$ cat src/rtl/ram_port_arbiter.sv
// Shares one toggle-triggered RAM port between instruction fetch (F, read-only) and the memory stage (M).
// Requests and RAM completion arrive as toggles and are synchronised; grants alternate when both ports wait.
module ram_port_arbiter #(
    parameter int unsigned SYNC_STAGES = 2,
    parameter int unsigned TIMEOUT_CYC = 255,
    parameter logic [31:0] ERR_DATA    = 32'hDEAD_BEEF
) (
    input  logic        clk,
    input  logic        reset,
    input  logic        m_req_tgl,
    input  logic        m_rw,
    input  logic [31:0] m_addr,
    input  logic [31:0] m_wdata,
    output logic        m_ack_tgl,
    output logic [31:0] m_rdata,
    input  logic        f_req_tgl,
    input  logic [31:0] f_addr,
    output logic        f_ack_tgl,
    output logic [31:0] f_rdata,
    output logic        ram_trig,
    output logic        ram_rw,
    output logic [31:0] ram_addr,
    output logic [31:0] ram_wdata,
    input  logic        ram_done_tgl,
    input  logic [31:0] ram_rdata,
    output logic        busy,
    output logic        grant_m,
    output logic        timeout_err
);
    typedef enum logic [1:0] {IDLE, ISSUE, WAIT, RESP} state_t;

    localparam logic [7:0] TMO_LIMIT = 8'(TIMEOUT_CYC);

    logic [SYNC_STAGES-1:0] m_sync_q, m_sync_d;
    logic [SYNC_STAGES-1:0] f_sync_q, f_sync_d;
    logic [SYNC_STAGES-1:0] done_sync_q, done_sync_d;

    state_t      state_q, state_d;
    logic        m_seen_q, m_seen_d;
    logic        f_seen_q, f_seen_d;
    logic        done_seen_q, done_seen_d;
    logic        last_m_q, last_m_d;
    logic        orphan_q, orphan_d;
    logic [7:0]  timer_q, timer_d;
    logic [31:0] rdata_q, rdata_d;
    logic        ram_trig_q, ram_trig_d;
    logic        ram_rw_q, ram_rw_d;
    logic [31:0] ram_addr_q, ram_addr_d;
    logic [31:0] ram_wdata_q, ram_wdata_d;
    logic        m_ack_q, m_ack_d;
    logic        f_ack_q, f_ack_d;
    logic [31:0] m_rdata_q, m_rdata_d;
    logic [31:0] f_rdata_q, f_rdata_d;
    logic        grant_m_q, grant_m_d;
    logic        timeout_err_q, timeout_err_d;

    logic m_sync, f_sync, done_sync;
    logic m_pend, f_pend, done_evt, pick_m;

    assign m_sync    = m_sync_q[SYNC_STAGES-1];
    assign f_sync    = f_sync_q[SYNC_STAGES-1];
    assign done_sync = done_sync_q[SYNC_STAGES-1];

    assign m_pend   = m_sync != m_seen_q;
    assign f_pend   = f_sync != f_seen_q;
    assign done_evt = done_sync != done_seen_q;

    // Synchronisers are deliberately not reset: the *_seen registers track them through reset.
    always_ff @(posedge clk) begin
        m_sync_q    <= m_sync_d;
        f_sync_q    <= f_sync_d;
        done_sync_q <= done_sync_d;
    end

    always_ff @(posedge clk) begin
        if (reset) begin
            state_q       <= IDLE;
            m_seen_q      <= m_sync;
            f_seen_q      <= f_sync;
            done_seen_q   <= done_sync;
            last_m_q      <= 1'b0;
            orphan_q      <= 1'b0;
            timer_q       <= 8'd0;
            rdata_q       <= 32'd0;
            ram_trig_q    <= 1'b0;
            ram_rw_q      <= 1'b0;
            ram_addr_q    <= 32'd0;
            ram_wdata_q   <= 32'd0;
            m_ack_q       <= 1'b0;
            f_ack_q       <= 1'b0;
            m_rdata_q     <= 32'd0;
            f_rdata_q     <= 32'd0;
            grant_m_q     <= 1'b0;
            timeout_err_q <= 1'b0;
        end else begin
            state_q       <= state_d;
            m_seen_q      <= m_seen_d;
            f_seen_q      <= f_seen_d;
            done_seen_q   <= done_seen_d;
            last_m_q      <= last_m_d;
            orphan_q      <= orphan_d;
            timer_q       <= timer_d;
            rdata_q       <= rdata_d;
            ram_trig_q    <= ram_trig_d;
            ram_rw_q      <= ram_rw_d;
            ram_addr_q    <= ram_addr_d;
            ram_wdata_q   <= ram_wdata_d;
            m_ack_q       <= m_ack_d;
            f_ack_q       <= f_ack_d;
            m_rdata_q     <= m_rdata_d;
            f_rdata_q     <= f_rdata_d;
            grant_m_q     <= grant_m_d;
            timeout_err_q <= timeout_err_d;
        end
    end

    always_comb begin
        m_sync_d      = {m_sync_q[SYNC_STAGES-2:0], m_req_tgl};
        f_sync_d      = {f_sync_q[SYNC_STAGES-2:0], f_req_tgl};
        done_sync_d   = {done_sync_q[SYNC_STAGES-2:0], ram_done_tgl};
        state_d       = state_q;
        m_seen_d      = m_seen_q;
        f_seen_d      = f_seen_q;
        done_seen_d   = done_seen_q;
        last_m_d      = last_m_q;
        orphan_d      = orphan_q;
        timer_d       = timer_q;
        rdata_d       = rdata_q;
        ram_trig_d    = ram_trig_q;
        ram_rw_d      = ram_rw_q;
        ram_addr_d    = ram_addr_q;
        ram_wdata_d   = ram_wdata_q;
        m_ack_d       = m_ack_q;
        f_ack_d       = f_ack_q;
        m_rdata_d     = m_rdata_q;
        f_rdata_d     = f_rdata_q;
        grant_m_d     = grant_m_q;
        timeout_err_d = timeout_err_q;
        pick_m        = m_pend && (!f_pend || !last_m_q);

        // A completion for an abandoned access is swallowed whatever the state.
        if (orphan_q && done_evt) begin
            done_seen_d = done_sync;
            orphan_d    = 1'b0;
        end

        case (state_q)
            IDLE: begin
                if (!orphan_q && (m_pend || f_pend)) begin
                    grant_m_d   = pick_m;
                    last_m_d    = pick_m;
                    ram_rw_d    = pick_m ? m_rw : 1'b0;
                    ram_addr_d  = pick_m ? m_addr : f_addr;
                    ram_wdata_d = pick_m ? m_wdata : 32'd0;
                    state_d     = ISSUE;
                end
            end
            ISSUE: begin
                ram_trig_d = ~ram_trig_q;
                timer_d    = 8'd0;
                state_d    = WAIT;
            end
            WAIT: begin
                if (done_evt) begin
                    done_seen_d = done_sync;
                    if (!ram_rw_q) begin
                        rdata_d = ram_rdata;
                    end
                    state_d = RESP;
                end else if (timer_q == TMO_LIMIT) begin
                    timeout_err_d = 1'b1;
                    orphan_d      = 1'b1;
                    rdata_d       = ERR_DATA;
                    state_d       = RESP;
                end else if (timer_q != 8'hFF) begin
                    timer_d = timer_q + 8'd1;
                end
            end
            RESP: begin
                if (grant_m_q) begin
                    m_ack_d  = ~m_ack_q;
                    m_seen_d = ~m_seen_q;
                    if (!ram_rw_q) begin
                        m_rdata_d = rdata_q;
                    end
                end else begin
                    f_ack_d   = ~f_ack_q;
                    f_seen_d  = ~f_seen_q;
                    f_rdata_d = rdata_q;
                end
                state_d = IDLE;
            end
            default: state_d = IDLE;
        endcase
    end

    assign m_ack_tgl   = m_ack_q;
    assign f_ack_tgl   = f_ack_q;
    assign m_rdata     = m_rdata_q;
    assign f_rdata     = f_rdata_q;
    assign ram_trig    = ram_trig_q;
    assign ram_rw      = ram_rw_q;
    assign ram_addr    = ram_addr_q;
    assign ram_wdata   = ram_wdata_q;
    assign busy        = state_q != IDLE;
    assign grant_m     = grant_m_q;
    assign timeout_err = timeout_err_q;

endmodule

$ cat config.mk
export PLATFORM = asap7
export DESIGN_NAME = ram_port_arbiter
export DESIGN_NICKNAME = d
export VERILOG_FILES = /design/src/rtl/ram_port_arbiter.sv
export SDC_FILE = /design/constraint.sdc
export NUM_CORES = 1
export LEC_CHECK = 0
export ABC_AREA = 0
export BUFFER_PORTS_ARGS = -buffer_cell BUFx2_ASAP7_75t_R
export CAP_MARGIN = 40
export CORE_MARGIN = 0.5
export CORE_UTILIZATION = 48
export CORNER = TC
export CTS_CLUSTER_SIZE = 16
export DETAILED_ROUTE_END_ITERATION = 7
export GPL_TIMING_DRIVEN = 0
export PLACE_DENSITY = 0.78
export SYNTH_ARGS = -nofsm -noshare
export SYNTH_HDL_FRONTEND = slang
export SYNTH_SLANG_ARGS = --single-unit
$ cat constraint.sdc
# times in ps, capacitances in fF
create_clock -name clk -period 223 [get_ports clk]
set_input_delay 33.45 -clock clk [delete_from_list [all_inputs] [get_ports clk]]
set_output_delay 33.45 -clock clk [all_outputs]
set_load 0.5 [all_outputs]
$ cat asap7_excerpts/config.mk
# From asap7/config.mk (excerpt)
# A value set with ?= is a default, which the design's own settings replace.
export DONT_USE_CELLS          = *x1p*_ASAP7* *xp*_ASAP7*
export DONT_USE_CELLS          += SDF* ICG*
export MIN_ROUTING_LAYER       ?= M2
export MIN_CLK_ROUTING_LAYER   ?= M4
export MAX_ROUTING_LAYER       ?= M7
$ cat asap7_excerpts/tech.lef
# From asap7/lef/asap7_tech_1x_201209.lef (excerpt)
LAYER M2
  TYPE ROUTING ;
  DIRECTION HORIZONTAL ;
  WIDTH 0.018 ;
  PITCH 0.045 0.036 ;
END M2
LAYER M3
  TYPE ROUTING ;
  DIRECTION VERTICAL ;
  PITCH 0.036 ;
  WIDTH 0.018 ;
END M3
LAYER M4
  TYPE ROUTING ;
  DIRECTION HORIZONTAL ;
  PITCH 0.048 ;
  WIDTH 0.024 ;
END M4
LAYER M5
  TYPE ROUTING ;
  DIRECTION VERTICAL ;
  PITCH 0.048 ;
  WIDTH 0.024 ;
END M5
LAYER M6
  TYPE ROUTING ;
  DIRECTION HORIZONTAL ;
  PITCH 0.064 ;
  WIDTH 0.032 ;
END M6
LAYER M7
  TYPE ROUTING ;
  DIRECTION VERTICAL ;
  PITCH 0.064 ;
  WIDTH 0.032 ;
  TYPE ROUTING ;
  DIRECTION VERTICAL ;
END M7
# From asap7/lef/asap7sc7p5t_28_R_1x_220121a.lef (excerpt)
SITE asap7sc7p5t
  CLASS CORE ;
  SIZE 0.054 BY 0.270 ;
END asap7sc7p5t
$ cat asap7_excerpts/setRC.tcl
# From asap7/setRC.tcl (excerpt)
# Resistance in kohm and capacitance in fF, per um of wire. Final timing uses extracted values instead.
set_layer_rc -layer M2 -resistance 4.62311E-02 -capacitance 1.84542E-01
set_layer_rc -layer M3 -resistance 3.63251E-02 -capacitance 1.53955E-01
set_layer_rc -layer M4 -resistance 2.03083E-02 -capacitance 1.89434E-01
set_layer_rc -layer M5 -resistance 1.93005E-02 -capacitance 1.71593E-01
set_layer_rc -layer M6 -resistance 1.18619E-02 -capacitance 1.76146E-01
set_layer_rc -layer M7 -resistance 1.25311E-02 -capacitance 1.47030E-01
set_wire_rc -signal -resistance 3.23151E-02 -capacitance 1.73323E-01
set_wire_rc -clock -resistance 5.13971E-02 -capacitance 1.44549E-01
$ cat asap7_excerpts/cells.lib
/* An excerpt, not the whole library; the values are those that the flow read. It holds, for a
   selection of cell families, the type with the most total area after synthesis of run 1. Some
   cells of the worst setup path after synthesis of run 1 are included. Some of that path's arcs
   have their delay table, with only the index points near the path's slews and loads. Where several
   tables fit an arc's edges, the slowest sets its delay; tables that set no delay on this path are
   left out. Units and nominal conditions, the same in each file, are given once. Other cells,
   attributes and tables are omitted. */
/* asap7/lib/NLDM/asap7sc7p5t_AO_RVT_TT_nldm_211120.lib.gz */
library (asap7sc7p5t_AO_RVT_TT_nldm_211120) {
  delay_model : table_lookup;
  capacitive_load_unit (1,ff);
  leakage_power_unit : "1pW";
  time_unit : "1ps";
  voltage_unit : "1V";
  nom_temperature : 25;
  nom_voltage : 0.7;
  operating_conditions (PVT_0P7V_25C) {
    process : 1;
    temperature : 25;
    voltage : 0.7;
  }
  lu_table_template (delay_template_7x7_x1) {
    variable_1 : input_net_transition;
    variable_2 : total_output_net_capacitance;
  }
  cell (AO211x2_ASAP7_75t_R) {
    area : 0.23328;
    pin (Y) {
      direction : output;
      function : "(A1 * A2) + (B) + (C)";
      timing () {
        related_pin : "A2";
        timing_sense : positive_unate;
        timing_type : combinational;
        cell_rise (delay_template_7x7_x1) {
          index_1 ("20, 40, 80");
          index_2 ("1.44, 2.88");
          values ( \
            "30.0779, 33.9826", \
            "34.617, 38.5314", \
            "41.835, 45.8505" \
          );
        }
      }
    }
    pin (A1) {
      direction : input;
      capacitance : 0.904652;
    }
    pin (A2) {
      direction : input;
      capacitance : 0.85239;
    }
    pin (B) {
      direction : input;
      capacitance : 0.820134;
    }
    pin (C) {
      direction : input;
      capacitance : 0.859869;
    }
  }
}
/* asap7/lib/NLDM/asap7sc7p5t_INVBUF_RVT_TT_nldm_220122.lib.gz */
library (asap7sc7p5t_INVBUF_RVT_TT_nldm_211120) {
  lu_table_template (delay_template_7x7_x1) {
    variable_1 : input_net_transition;
    variable_2 : total_output_net_capacitance;
  }
  cell (BUFx4f_ASAP7_75t_R) {
    area : 0.11664;
    pin (Y) {
      direction : output;
      function : "A";
      timing () {
        related_pin : "A";
        timing_sense : positive_unate;
        timing_type : combinational;
        cell_rise (delay_template_7x7_x1) {
          index_1 ("10, 20");
          index_2 ("5.76, 11.52");
          values ( \
            "21.4667, 27.5154", \
            "24.7324, 30.7449" \
          );
        }
      }
    }
    pin (A) {
      direction : input;
      capacitance : 1.00419;
    }
  }
  cell (BUFx6f_ASAP7_75t_R) {
    area : 0.1458;
    pin (Y) {
      direction : output;
      function : "A";
      timing () {
        related_pin : "A";
        timing_sense : positive_unate;
        timing_type : combinational;
        cell_rise (delay_template_7x7_x1) {
          index_1 ("10, 20, 40");
          index_2 ("2.88, 5.76, 11.52");
          values ( \
            "16.4199, 18.8364, 23.095", \
            "19.7255, 22.1322, 26.3731", \
            "24.7103, 27.1907, 31.4782" \
          );
        }
      }
    }
    pin (A) {
      direction : input;
      capacitance : 1.20287;
    }
  }
  cell (INVx1_ASAP7_75t_R) {
    area : 0.04374;
    leakage_power () {
      value : 51.1588;
    }
    pin (Y) {
      direction : output;
      function : "!A";
    }
    pin (A) {
      direction : input;
      capacitance : 0.619928;
    }
  }
}
/* asap7/lib/NLDM/asap7sc7p5t_OA_RVT_TT_nldm_211120.lib.gz */
library (asap7sc7p5t_OA_RVT_TT_nldm_211120) {
  lu_table_template (delay_template_7x7_x1) {
    variable_1 : input_net_transition;
    variable_2 : total_output_net_capacitance;
  }
  cell (OA211x2_ASAP7_75t_R) {
    area : 0.11664;
    leakage_power () {
      value : 158.446;
    }
    pin (Y) {
      direction : output;
      function : "(A1 * B * C) + (A2 * B * C)";
      timing () {
        related_pin : "A1";
        timing_sense : positive_unate;
        timing_type : combinational;
        cell_rise (delay_template_7x7_x1) {
          index_1 ("5, 10, 20");
          index_2 ("1.44, 2.88, 5.76");
          values ( \
            "26.0492, 30.1948, 37.1163", \
            "27.4444, 31.5952, 38.5085", \
            "30.5091, 34.6449, 41.5378" \
          );
        }
      }
    }
    pin (A1) {
      direction : input;
      capacitance : 0.488092;
    }
    pin (A2) {
      direction : input;
      capacitance : 0.516908;
    }
    pin (B) {
      direction : input;
      capacitance : 0.393812;
    }
    pin (C) {
      direction : input;
      capacitance : 0.404454;
    }
  }
}
/* asap7/lib/NLDM/asap7sc7p5t_SEQ_RVT_TT_nldm_220123.lib */
library (asap7sc7p5t_SEQ_RVT_TT_nldm_220123) {
  lu_table_template (delay_template_7x7) {
    variable_1 : input_net_transition;
    variable_2 : total_output_net_capacitance;
  }
  cell (DFFHQNx1_ASAP7_75t_R) {
    area : 0.2916;
    leakage_power () {
      value : 229.737;
    }
    pin (QN) {
      direction : output;
      function : "IQN";
      timing () {
        related_pin : "CLK";
        timing_sense : non_unate;
        timing_type : rising_edge;
        cell_rise (delay_template_7x7) {
          index_1 ("5, 10, 20");
          index_2 ("1.44, 2.88");
          values ( \
            "51.7585, 59.6949", \
            "53.4897, 61.4278", \
            "56.7494, 64.6866" \
          );
        }
      }
    }
    pin (CLK) {
      direction : input;
      capacitance : 0.474736;
    }
    pin (D) {
      direction : input;
      capacitance : 0.558822;
    }
    ff (IQN,IQNN) {
      clocked_on : "CLK";
      next_state : "!D";
    }
  }
}
/* asap7/lib/NLDM/asap7sc7p5t_SIMPLE_RVT_TT_nldm_211120.lib.gz */
library (asap7sc7p5t_SIMPLE_RVT_TT_nldm_211120) {
  lu_table_template (delay_template_7x7_x1) {
    variable_1 : input_net_transition;
    variable_2 : total_output_net_capacitance;
  }
  cell (NAND2x1_ASAP7_75t_R) {
    area : 0.08748;
    leakage_power () {
      value : 91.2355;
    }
    pin (Y) {
      direction : output;
      function : "(!A) + (!B)";
    }
    pin (A) {
      direction : input;
      capacitance : 0.990183;
    }
    pin (B) {
      direction : input;
      capacitance : 0.990331;
    }
  }
  cell (XNOR2x1_ASAP7_75t_R) {
    area : 0.17496;
    pin (Y) {
      direction : output;
      function : "(A * B) + (!A * !B)";
      timing () {
        related_pin : "A";
        timing_sense : positive_unate;
        timing_type : combinational;
        when : "B";
        cell_rise (delay_template_7x7_x1) {
          index_1 ("20, 40");
          index_2 ("1.44, 2.88, 5.76");
          values ( \
            "25.6192, 29.1677, 35.3686", \
            "30.9303, 34.5007, 40.7418" \
          );
        }
      }
    }
    pin (A) {
      direction : input;
      capacitance : 1.51956;
    }
    pin (B) {
      direction : input;
      capacitance : 1.51635;
    }
  }
}
**Yosys cells after proc, flatten, opt, wreduce, memory -nomap -nowiden**

Cells that the tools add are included.

- $add $sub $neg: 1
- Equal/unequal tests: 15
- Multiplexer cells: 28
- Bitwise operators: 8
- Reductions and logical operators: 24

Operators by type and width:

| operator | number |
|---|---|
| two-way mux 32 bit | 5 |
| two-way mux 8 bit | 3 |
| one-hot mux 8 bit (2 select lines) | 1 |
| two-way mux 1 bit | 15 |
| != test 2 bit, second input constant | 6 |
| AND reduction 2 bit | 6 |
| nonzero test 2 bit | 5 |
| AND reduction 3 bit | 3 |
| adder 8 x 1 -> 8 bit, second input constant | 1 |
| == test 8 bit, second input constant | 1 |
| != test 8 bit, second input constant | 1 |
| NOT 1 bit | 8 |
| one-hot mux 2 bit (4 select lines) | 1 |
| two-way mux 2 bit | 3 |
| == test 2 bit, second input constant | 2 |
| AND reduction 4 bit | 1 |
| logical AND 1 bit | 3 |
| zero test 1 bit | 3 |
| != test 1 bit | 3 |
| != test 3 bit, second input constant | 1 |
| == test 2 x 1 -> 1 bit, second input constant | 1 |
| zero test 2 bit | 1 |
| logical OR 1 bit | 2 |

- Flip-flop bits (word level): 186
- Bits of input ports: 134
- Output and inout bits: 135
- Word-level logic and storage cells: 96

**Longest topological paths before layout**

Gate-level depths: netlist of run 1.

- Depth after elaboration: 6
- Depth in mapped cells: 7

**Least setup slack after synthesis of run 1**

OpenSTA, ideal clock, no wires.

- Path kind: register -> register
- From: register f_seen_q
- To: register ram_addr_q[14], in the netlist ram_addr[14]
- Library setup time: 20.1 ps
- Arrival time: 231.4 ps
- Data required time: 202.9 ps
- Path slack: -28.6 ps
- Stages on the path, launching flop included: 7
- Buffers on the path: 3
- Clock period less this slack: 251.6 ps
- Cells stage by stage: DFFHQNx1 XNOR2x1 AO211x2 BUFx6f BUFx4f BUFx3 OA211x2

- Longest elaborated chain between the ends: 5

Ends and longest elaborated chain:

| what | line | source |
|---|---|---|
| start: declaration | 40 | `logic f_seen_q, f_seen_d;` |
| start signal: assignment | 79 | `f_seen_q <= f_sync;` |
| start signal: assignment | 98 | `f_seen_q <= f_seen_d;` |
| != test 1 bit (*) | 65 | `assign f_pend = f_sync != f_seen_q;` |
| zero test 1 bit | 139 | `pick_m = m_pend && (!f_pend \|\| !last_m_q);` |
| logical OR 1 bit | 139 |  |
| logical AND 1 bit | 139 |  |
| two-way mux 32 bit | 153 | `ram_addr_d = pick_m ? m_addr : f_addr;` |
| end signal: assignment | 106 | `ram_addr_q <= ram_addr_d;` |
| end: declaration | 48 | `logic [31:0] ram_addr_q, ram_addr_d;` |

Mark *: on every way between the ends. The rest lies on a longest branch, timed or not.
A chain may end at the register's enable or synchronous reset.

**Worst setup path in the final report of run 1**

- From: register done_sync_q[1]
- To: register rdata_q[5]

- Longest elaborated chain between the ends: 3

Ends and longest elaborated chain:

| what | line | source |
|---|---|---|
| start: declaration | 36 | `logic [SYNC_STAGES-1:0] done_sync_q, done_sync_d;` |
| start signal: assignment | 72 | `done_sync_q <= done_sync_d;` |
| != test 1 bit (*) | 66 | `assign done_evt = done_sync != done_seen_q;` |
| != test 2 bit (no source line) or nonzero test 2 bit (tied branches) | -- |  |
| AND reduction 3 bit (no source line) | -- |  |
| end signal: assignment | 103 | `rdata_q <= rdata_d;` |
| end: declaration | 45 | `logic [31:0] rdata_q, rdata_d;` |

Marks and branches as above.

**Use of the excerpt's cells after synthesis of run 1**

Instances and area:

| cell type | number | area (µm²) |
|---|---|---|
| DFFHQNx1 | 186 | 54.238 |
| OA211x2 | 132 | 15.396 |
| NAND2x1 | 103 | 9.010 |
| INVx1 | 175 | 7.654 |
| BUFx6f | 8 | 1.166 |
| BUFx4f | 6 | 0.700 |
| AO211x2 | 1 | 0.233 |
| XNOR2x1 | 1 | 0.175 |
| types not in the excerpt (26) | 270 | 27.906 |
| all cells | 882 | 116.480 |

**Cell delays on the worst setup path before layout of run 1**

OpenSTA, ideal clock, no wires.

- Path kind: register -> register
- Clock arrival at the launching flip-flop: 0.0 ps

Arcs:

| cell type | pins | edges | slew at the input (ps) | load capacitance (fF) | cell delay (ps) | output arrival (ps) |
|---|---|---|---|---|---|---|
| DFFHQNx1 | CLK to QN | rise to rise | 0.0 | 2.45 | 55.6 | 55.6 |
| XNOR2x1 | A to Y | rise to rise | 33.5 | 4.95 | 37.2 | 92.9 |
| AO211x2 | A2 to Y | rise to rise | 52.1 | 1.20 | 36.2 | 129.0 |
| BUFx6f | A to Y | rise to rise | 12.8 | 7.97 | 21.4 | 150.4 |
| BUFx4f | A to Y | rise to rise | 16.0 | 9.04 | 26.9 | 177.3 |
| BUFx3 | A to Y | rise to rise | 23.8 | 4.83 | 26.6 | 203.9 |
| OA211x2 | A1 to Y | rise to rise | 18.6 | 0.56 | 27.5 | 231.4 |

- Arrival time: 231.4 ps
- Data required time: 202.9 ps
- Path slack: -28.6 ps

==> results of run 1 <==
-- cell usage after synthesis --
cell type,instances,share of area (%)
AO32x1_ASAP7_75t_R,33,3.3
XOR2x2_ASAP7_75t_R,3,0.41
DFFHQNx1_ASAP7_75t_R,186,47
OAI21x1_ASAP7_75t_R,3,0.30
OA211x2_ASAP7_75t_R,132,13
AND4x2_ASAP7_75t_R,1,0.10
AND3x2_ASAP7_75t_R,1,0.088
AND2x2_ASAP7_75t_R,7,0.53
BUFx4f_ASAP7_75t_R,6,0.60
AO211x2_ASAP7_75t_R,1,0.20
AO221x1_ASAP7_75t_R,3,0.38
NAND2x1_ASAP7_75t_R,103,7.7
NOR2x2_ASAP7_75t_R,1,0.13
BUFx6f_ASAP7_75t_R,8,1.0
OR2x2_ASAP7_75t_R,6,0.45
BUFx3_ASAP7_75t_R,5,0.38
XNOR2x1_ASAP7_75t_R,1,0.15
NOR2x1_ASAP7_75t_R,14,1.1
OR5x1_ASAP7_75t_R,1,0.10
BUFx2_ASAP7_75t_R,54,3.4
AND5x1_ASAP7_75t_R,1,0.10
NOR3x2_ASAP7_75t_R,1,0.25
OA33x2_ASAP7_75t_R,2,0.25
OR3x1_ASAP7_75t_R,5,0.38
OR4x1_ASAP7_75t_R,5,0.44
AND3x1_ASAP7_75t_R,27,2.0
AOI21x1_ASAP7_75t_R,5,0.50
AOI211x1_ASAP7_75t_R,25,3.8
XNOR2x2_ASAP7_75t_R,6,0.83
OA21x2_ASAP7_75t_R,6,0.53
AO21x1_ASAP7_75t_R,43,3.2
NAND2x2_ASAP7_75t_R,1,0.13
INVx1_ASAP7_75t_R,175,6.6
AND4x1_ASAP7_75t_R,11,0.96
-- power by group through the flow --
stage          clock, µW  combinational, µW  sequential [µW]
3_5_place_dp           0                646             1250
5_1_grt              917                861             1220
2_1_floorplan          0                463             1250
3_3_place_gp           0                641             1250
6_report             891                832             1210
4_1_cts              891                773             1210
-- critical path, stage by stage, from the launching register on --
cell	delay (ps)
DFFHQNx1_ASAP7_75t_R	65
XOR2x2_ASAP7_75t_R	43
AND4x2_ASAP7_75t_R	44
AOI21x1_ASAP7_75t_R	32
BUFx3_ASAP7_75t_R	38
AOI211x1_ASAP7_75t_R	16
-- final cells by class --
type / count / area share (%)
Buffer: 73 / 5.42
Sequential cell: 186 / 31.7
Clock inverter: 12 / 1.65
Clock buffer: 19 / 2.48
Tap cell: 114 / 1.94
Multi-Input combinational cell: 449 / 28.8
Inverter: 175 / 4.58
Timing Repair Buffer: 508 / 23.4
-- sequential cells by signal, indices dropped and copies added, names as in the netlist, 2 cells and up --
signal,count
done_sync_q,2
rdata_q,32
f_rdata,32
timer_q,8
state_q,2
m_rdata,32
f_sync_q,2
ram_addr,32
m_sync_q,2
ram_wdata,32
-- stage by stage --
step                      setup WS (ps)  cells  utilization [%]  TNS, ps  hold slack [ps]
final                             -35.2   1536             71.7    -3913             4.18
after global routing              -42.6   1536             71.7    -4835             1.06
after CTS                         -30.4   1514             69.9    -3280             3.28
after detailed placement          -47.1   1263             58.9    -5615             39.2
after global placement            -46.1   1263             58.9    -5485             39.2
after floorplan                   -22.0    882                -    -2230             22.8
-- per-layer routing --
layer  part of all wire [%]  up-vias
M3                       52      863
M6                        0        0
M7                        0        -
M2                       33     5470
M5                      5.0        0
M1                        -     4025
M4                       10      250
-- path summary, 6_finish.rpt --
path / end / slack [ps]
min: rdata_q[11] / 4
min reg2reg: f_sync_q[1] / 42
max: rdata_q[5] / -35
max reg2reg: rdata_q[5] / -35
-- logic make-up (layout without fill, tap and decap cells) --
logic type                count (synthesis)  count (layout)  synth area share, %
AOI/OAI and AO/OA                       253             253                 25.7
and+or+nand+nor                         185             186                 14.5
DFF                                     186             186                 46.6
xor gates and xnor gates                 10              10                 1.39
buffers and inverters                   248             787                 11.9
-- repair_timing --
| item | in CTS | in global routing |
|---|---|---|
| hold buffers | 184 | 0 |
| gates cloned | 9 | 6 |
| pin swaps | 33 | 27 |
| setup endpoints to repair | 176 | 177 |
| gates resized for setup | 79 | 53 |
| setup buffers | 27 | 17 |
| endpoints found under the hold margin | 102 | 0 |
==> summary by stage, run 1 <==
Final layout
The top cell types in the final layout, fill and taps aside, are 478 x BUFx2_ASAP7_75t_R, 186 x DFFHQNx1_ASAP7_75t_R, 171 x INVx1_ASAP7_75t_R. The area taken by flip-flops and latches is between 50 and 60 µm². The post-route netlist has 56.0% of its cells at a drive strength greater than 1.

After filler insertion, the fill cell instance count of the layout stands at a little over 1000. 0 antenna diodes ended up in the layout. The number of nets in the finished design is around 1500.

The multi-input gate area in the final layout is roughly 49 µm². After routing the design area is roughly 170 µm². Compared with the post-synthesis result, the final layout area differs by 46.8%.

The library cell used most frequently in the layout, excluding fill and tap cells, is BUFx2_ASAP7_75t_R.

Clocking
The clock reaches the later pin of the worst-skew pair after about 87 ps. The total CTS buffers is 17. The number of H-tree branching levels is 4. TritonCTS built the clock tree.

The maximum number of buffers from clock root to sink is 2. The clock transition at the registers of the reported paths is 19 ps. The clock net in this run drives a total of 186 sinks. The root buffer cell is BUFx4_ASAP7_75t_R.

Placement
The count of input and output buffers is roughly 270. The standard cell area after detailed placement is approximately 140 µm². Routability-driven placement finished with a final weighted congestion of between 0.5 and 0.6.

Once detailed placement completed, the half-perimeter wirelength came to roughly 2000 µm.

Critical path
The nature of the critical path startpoint is a register. The number of cells on the worst reg-to-reg path is 5. For the worst setup path, the data arrival time is approximately 330 ps. In this run the worst setup path begins at done_sync_q[1]. The worst register-to-register path begins at done_sync_q[1]. For the worst setup path, the data required time is 292 ps.

The sort of element at the end of the critical path is a register. Along the worst path, the maximum fanout reaches 6. The type of the worst setup path is register to register.

Power
The worst-case vdd ir drop is around 7.2 mV. The sequential share of power is between 40% and 50%. The switching part of the total power is around 30%. The total power after layout is 2940 µW. The portion of total power attributed to combinational logic is between 20 and 30%. In this run the power spent charging and discharging nets is 871 µW. The internal portion of total power is 2070 µW. The power density over the cells is 17200 nW/µm². In this run, the clock network consumes between 30 and 40% of the power. The static leakage power is 0.175 µW.

Global routing
The routing usage on M4 is roughly 3.5%. After global routing, the most crowded layer is M3. For this run the aggregate overflow at the end of global routing stands at 0. The via count of the first global-routing pass is between 10000 and 15000. The wire length of the first global-routing pass is between 4000 and 5000 µm. Global routing consumed, over all layers together, 13.1% of the routing resources. The maximum number of pins on one net before global-route repair is 20. In the global route stage, M3 resource usage came out at around 28%. Global routing consumed, on the M2 layer, 27.3% of the routing resources.

Floorplan
The initial cell density of the core is around half. The core region area is 239 µm². The horizontal die dimension is approximately 17 µm. The site row count is between 50 and 60.

The floorplan step set the die height to approximately 17 µm. The top-level I/O count is ~270. The floorplan die area is between 200 and 300 µm².

STA
The count of pins over their slew limit was 0. The final clock skew is about 6.3 ps. The post-layout worst setup margin is -35.2 ps. Setup repair after global routing could not meet its margin everywhere. For this run, the top clock speed supported by timing is between 3 and 4 GHz. The measured slew at the worst slew-check pin is about 73 ps. The count of endpoints failing hold in the final timing report is 0. After layout, the worst path uses 116% of the clock period. The worst-case headroom to the max-slew limit is between 70 and 80%. Setup violations remaining at the end of the flow were counted as 174. The smallest clock period supported by the final layout is computed as roughly 260 ps.

Drt
After detailed routing, the average wire length per cell comes to about 2.0 µm. Before antenna repair, the detailed router went through 4 iterations. The M2 wire length is about 1000 µm. Wires add up to a little over 3000 µm. The count of nets left with antenna violations after detail routing is 0.

Detailed routing inserted a total of 10600 vias. Dividing the detail-routed via count by the number of cells gives 6.91. After detailed routing, the M3 layer carries roughly 1600 µm of wire. For this run, design rule violations remaining after detail routing come to 0. In this run, the number of DRC markers left after iteration 0 of detailed routing was between 200 and 250. In the detailed route, the total length drawn on M4 is 325 µm.

Yosys
After synthesis, the mean cell area works out to around 0.13 µm². The synthesis-stage register bit count is between 150 and 200. The number of warning messages in the yosys log is 1. The sequential-to-total area share from yosys stat is 46.6%.

The synthesized netlist cell count is ~880. The synthesized net count is ~1000. The number of distinct standard cells referenced by the synthesized netlist is 34. The combined area of all synthesized cells is roughly 120 µm².

Flow run
The number of max-capacitance violations reported is 0.

Outcome
The run finished, with violations left. The checks that failed: negative setup slack.

Hold path
The type of the tightest min-delay check is input port to register. The source of the worst hold timing path is ram_rdata[11]. The count of cells along the worst hold path is 5.
(Power assumes the default switching activity.)
==> inputs of run 2 (changes only) <==
--- a/config.mk
+++ b/config.mk
@@ -8,10 +8,11 @@
 export ABC_AREA = 0
 export BUFFER_PORTS_ARGS = -buffer_cell BUFx2_ASAP7_75t_R
 export CAP_MARGIN = 40
+export CORE_ASPECT_RATIO = 2
 export CORE_MARGIN = 0.5
 export CORE_UTILIZATION = 48
 export CORNER = TC
-export CTS_CLUSTER_SIZE = 16
+export CTS_CLUSTER_SIZE = 30
 export DETAILED_ROUTE_END_ITERATION = 7
 export GPL_TIMING_DRIVEN = 0
 export PLACE_DENSITY = 0.78
==> run 2 against run 1 <==
  * Highest routed layer unchanged
  * Sequential cell count stayed put
  * Largest cell class unchanged
  * Non-clock buffer count fell by 45
  * Clock skew rose by 6.4 ps
  * Clock-buffer cell count is 1 higher
  * The flow still finishes with violations (negative setup slack)
  * Hold slack worse by 1.2 ps
  * Worst setup slack got worse by 3.2 ps
  * Via count decreased by 3.0%
  * Cell count grew 0.33%
  * Global-route usage increased by 0.42 points
  * Core utilization decreased by 0.21 points
  * Register-to-register slack got worse by 3 ps
==> summary by stage, run 2 (same netlist as run 1, synthesis figures left out) <==
Outcome
Outcome: finished, violations left (unchanged). Violated checks: negative setup slack (unchanged).

Critical path
In this design, the critical path's most frequently occurring cell is BUFx6f_ASAP7_75t_R. The highest fanout seen on the critical path is 6 (unchanged). The critical path arrival came to 328 ps (about the same). The cell type group with the largest total delay on the critical path is flip-flops (unchanged).

The cell with the largest stage delay on the worst path is DFFHQNx1_ASAP7_75t_R (unchanged). The count of buffering cells on the critical path with inverters included came to 2 (was 1). Ordered list of cells on the worst path: XOR2x2, OAI21x1, BUFx6f, NOR3x2, BUFx6f, AO32x1 (was XOR2x2, AND4x2, AOI21x1, BUFx3, AOI211x1).

The worst stage delay on the critical path came to 65 ps (about the same). The data required time of the worst path was 289 ps (was 292 ps). The type of the worst setup path is register to register (unchanged). The nature of the critical path startpoint is a register (unchanged). The sort of element at the end of the critical path is a register (unchanged).

STA
The count of pins over their slew limit was 0 (unchanged). The timing-limited maximum frequency is 3.83 GHz (was 3.87 GHz). The shortest clock period the worst path allows after layout came to 261 ps (was 258 ps).

Setup repair after global routing missed its margin: yes (unchanged). The post-layout worst setup margin is -38.4 ps (was -35.2 ps). The setup total negative slack was -4037 ps (was -3913 ps). The count of endpoints failing hold in the final timing report was 0 (unchanged). The share of the cycle needed by the critical path after routing is 117% (was 116%).

The final setup violation count is 153 (was 174). The worst-case headroom to the max-slew limit came to 74.4% (was 77.3%). The final clock skew is 12.7 ps (was 6.26 ps).

The measured slew at the worst slew-check pin was 81.9 ps (was 72.8 ps).

Drt
The via total after detailed routing is 10300 (was 10600). The total detailed-routing wirelength was 3250 µm (was 3120 µm). The via density per instance came to 6.68 (was 6.91).

The count of routing violations after the opening detailed-route iteration is 151 (was 217). The count of nets left with antenna violations after detail routing was 0 (unchanged). The average routed wire per standard cell came to 2.11 µm (was 2.03 µm).

The post-route DRC violation count is 0 (unchanged). The first-pass iteration count of the detailed router is 4 (unchanged). The M2 wire length is 977 µm (was 1020 µm). The routed length on M4 is 278 µm (was 325 µm). The M3 layer wire length in the routed design is 1860 µm (was 1620 µm).

Placement
The sum of net half-perimeters after detailed placement came to 2120 µm (was 1980 µm). The final weighted congestion of routability-driven global placement is 0.573 (was 0.594). The standard cell area after detailed placement was 142 µm² (was 140 µm²). The count of input and output buffers came to 267 (unchanged).

Flow run
The number of max-capacitance violations reported is 0 (unchanged).

Clocking
The maximum number of buffers from clock root to sink was 2 (unchanged). The clock transition at the registers of the reported paths is 15 ps (was 19 ps). The number of H-tree branching levels is 4 (unchanged). The count of clock tree sinks came to 186 (unchanged).

The root buffer cell is BUFx8_ASAP7_75t_R (was BUFx4_ASAP7_75t_R). The total CTS buffers is 17 (unchanged). The source-to-sink clock delay at the later pin of the worst-skew pair came to 85 ps (was 87 ps). The CTS tree is done (unchanged).

Final layout
The area taken by flip-flops and latches came to 54.2 µm² (unchanged). The number of antenna diodes came to 0 (unchanged). The layout filler cell count is 1059 (was 1006). The commonest non-fill, non-tap cell in the layout is BUFx2_ASAP7_75t_R (unchanged).

The number of nets in the finished design is 1500 (was 1544). Leading cell types in the layout, fill and taps excluded: 429 x BUFx2_ASAP7_75t_R, 186 x DFFHQNx1_ASAP7_75t_R, 171 x INVx1_ASAP7_75t_R (was 478 x BUFx2_ASAP7_75t_R, 186 x DFFHQNx1_ASAP7_75t_R, 171 x INVx1_ASAP7_75t_R). The multi-input gate area in the final layout is 49.5 µm² (was 49.2 µm²). The utilization after layout is 71.5% (was 71.7%). The synthesis-to-finish area growth is 47.1% (was 46.8%). The post-route cell area is 171 µm² (about the same). The fraction of final layout cells with drive strength greater than 1 is 54.7% (was 56.0%).

Floorplan
The core region area is 240 µm² (was 239 µm²). The horizontal die dimension is 12.0 µm (was 16.6 µm). The site row count is 81 (was 57).

The floorplan die area came to 277 µm² (was 275 µm²). The die outline height is 23.0 µm (was 16.6 µm). The initial cell density of the core is 48.6% (was 48.8%).

The top-level I/O count is 269 (unchanged).

Power
The static leakage power is 0.176 µW (was 0.175 µW). The total power after layout was 3150 µW (was 2940 µW). The power density over the cells is 18400 nW/µm² (was 17200 nW/µm²). The worst-case vdd ir drop came to 14.5 mV (was 7.18 mV).

Global routing
The via count of the first global-routing pass is 9631 (was 10100). The wire length of the first global-routing pass is 4750 µm (was 4710 µm). The leftover overflow at the end of global routing is 0 (unchanged). The combined global-route utilization of all metal layers came to 13.5% (was 13.1%). The maximum number of pins on one net before global-route repair is 19 (was 20).

Hold path
The type of the tightest min-delay check was input port to register (unchanged).
==> run 2: changes by cell type in the layout (fill, tap and decap cells not counted), moves of 3 or more <==
cell / delta
INVx6_ASAP7_75t_R: +4
BUFx10_ASAP7_75t_R: -16
NAND2x1_ASAP7_75t_R: -3
NAND2x2_ASAP7_75t_R: +3
BUFx2_ASAP7_75t_R: -49
BUFx12f_ASAP7_75t_R: +3
BUFx3_ASAP7_75t_R: +4
INVx8_ASAP7_75t_R: -3
BUFx16f_ASAP7_75t_R: +16
==> run 2: final cells by class <==
type | count | area share (%)
Multi-Input combinational cell | 450 | 28.9
Inverter | 175 | 4.58
Tap cell | 162 | 2.76
Clock inverter | 12 | 1.46
Sequential cell | 186 | 31.7
Clock buffer | 20 | 3.49
Buffer | 71 | 5.43
Timing Repair Buffer | 465 | 21.7
==> run 2: worst paths after layout <==
check                                     from        endpoint  slack [ps]  cells past startpoint
worst min register to register  done_sync_q[0]  done_sync_q[1]          39                      1
worst max-delay path                  m_seen_q   ram_wdata[22]         -38                      6
worst min-delay path               m_wdata[15]   ram_wdata[15]           3                      4
worst max register to register        m_seen_q   ram_wdata[22]         -38                      6
==> run 2: metal layers <==
metal / vias to the layer above / track usage, % / part of all wire [%]
M1: 3940 / - / -
M2: 5429 / 23.8 / 30
M3: 758 / 32.0 / 57
M4: 165 / 4.22 / 8.5
M5: 0 / 4.87 / 4.4
M6: 0 / 0 / 0
M7: - / 0 / 0
==> run 2: per-stage QoR <==
stage / instances / hold WS (ps) / setup slack [ps]
3_3_place_gp: 1311 / 39.2 / -56.7
6_report: 1541 / 2.95 / -38.4
2_1_floorplan: 882 / 22.8 / -22.0
5_1_grt: 1541 / 0.351 / -45.2
3_5_place_dp: 1311 / 39.5 / -57.9
4_1_cts: 1491 / 0.405 / -32.5
==> run 2: worst reg2reg max path, stage delays in order, from the launching register on <==
cell	delay (ps)
DFFHQNx1_ASAP7_75t_R	65
XOR2x2_ASAP7_75t_R	54
OAI21x1_ASAP7_75t_R	23
BUFx6f_ASAP7_75t_R	24
NOR3x2_ASAP7_75t_R	27
BUFx6f_ASAP7_75t_R	30
AO32x1_ASAP7_75t_R	26
==> run 2: where the power goes <==
group / internal [µW] / total [µW] / leakage, µW / switching [µW]
Combinational: 470 / 844 / 0.123 / 374
Clock: 611 / 1080 / 0.0114 / 466
Sequential: 1160 / 1230 / 0.0413 / 66.6
==> run 2: repair_timing <==
item                                   in CTS  in global routing
cloned                                     12                  7
pin swaps                                  27                 61
hold buffers                              108                 25
endpoints found under the hold margin      69                 25
gates resized for setup                    73                 60
setup buffers                              28                 21
setup endpoints to repair                 175                174
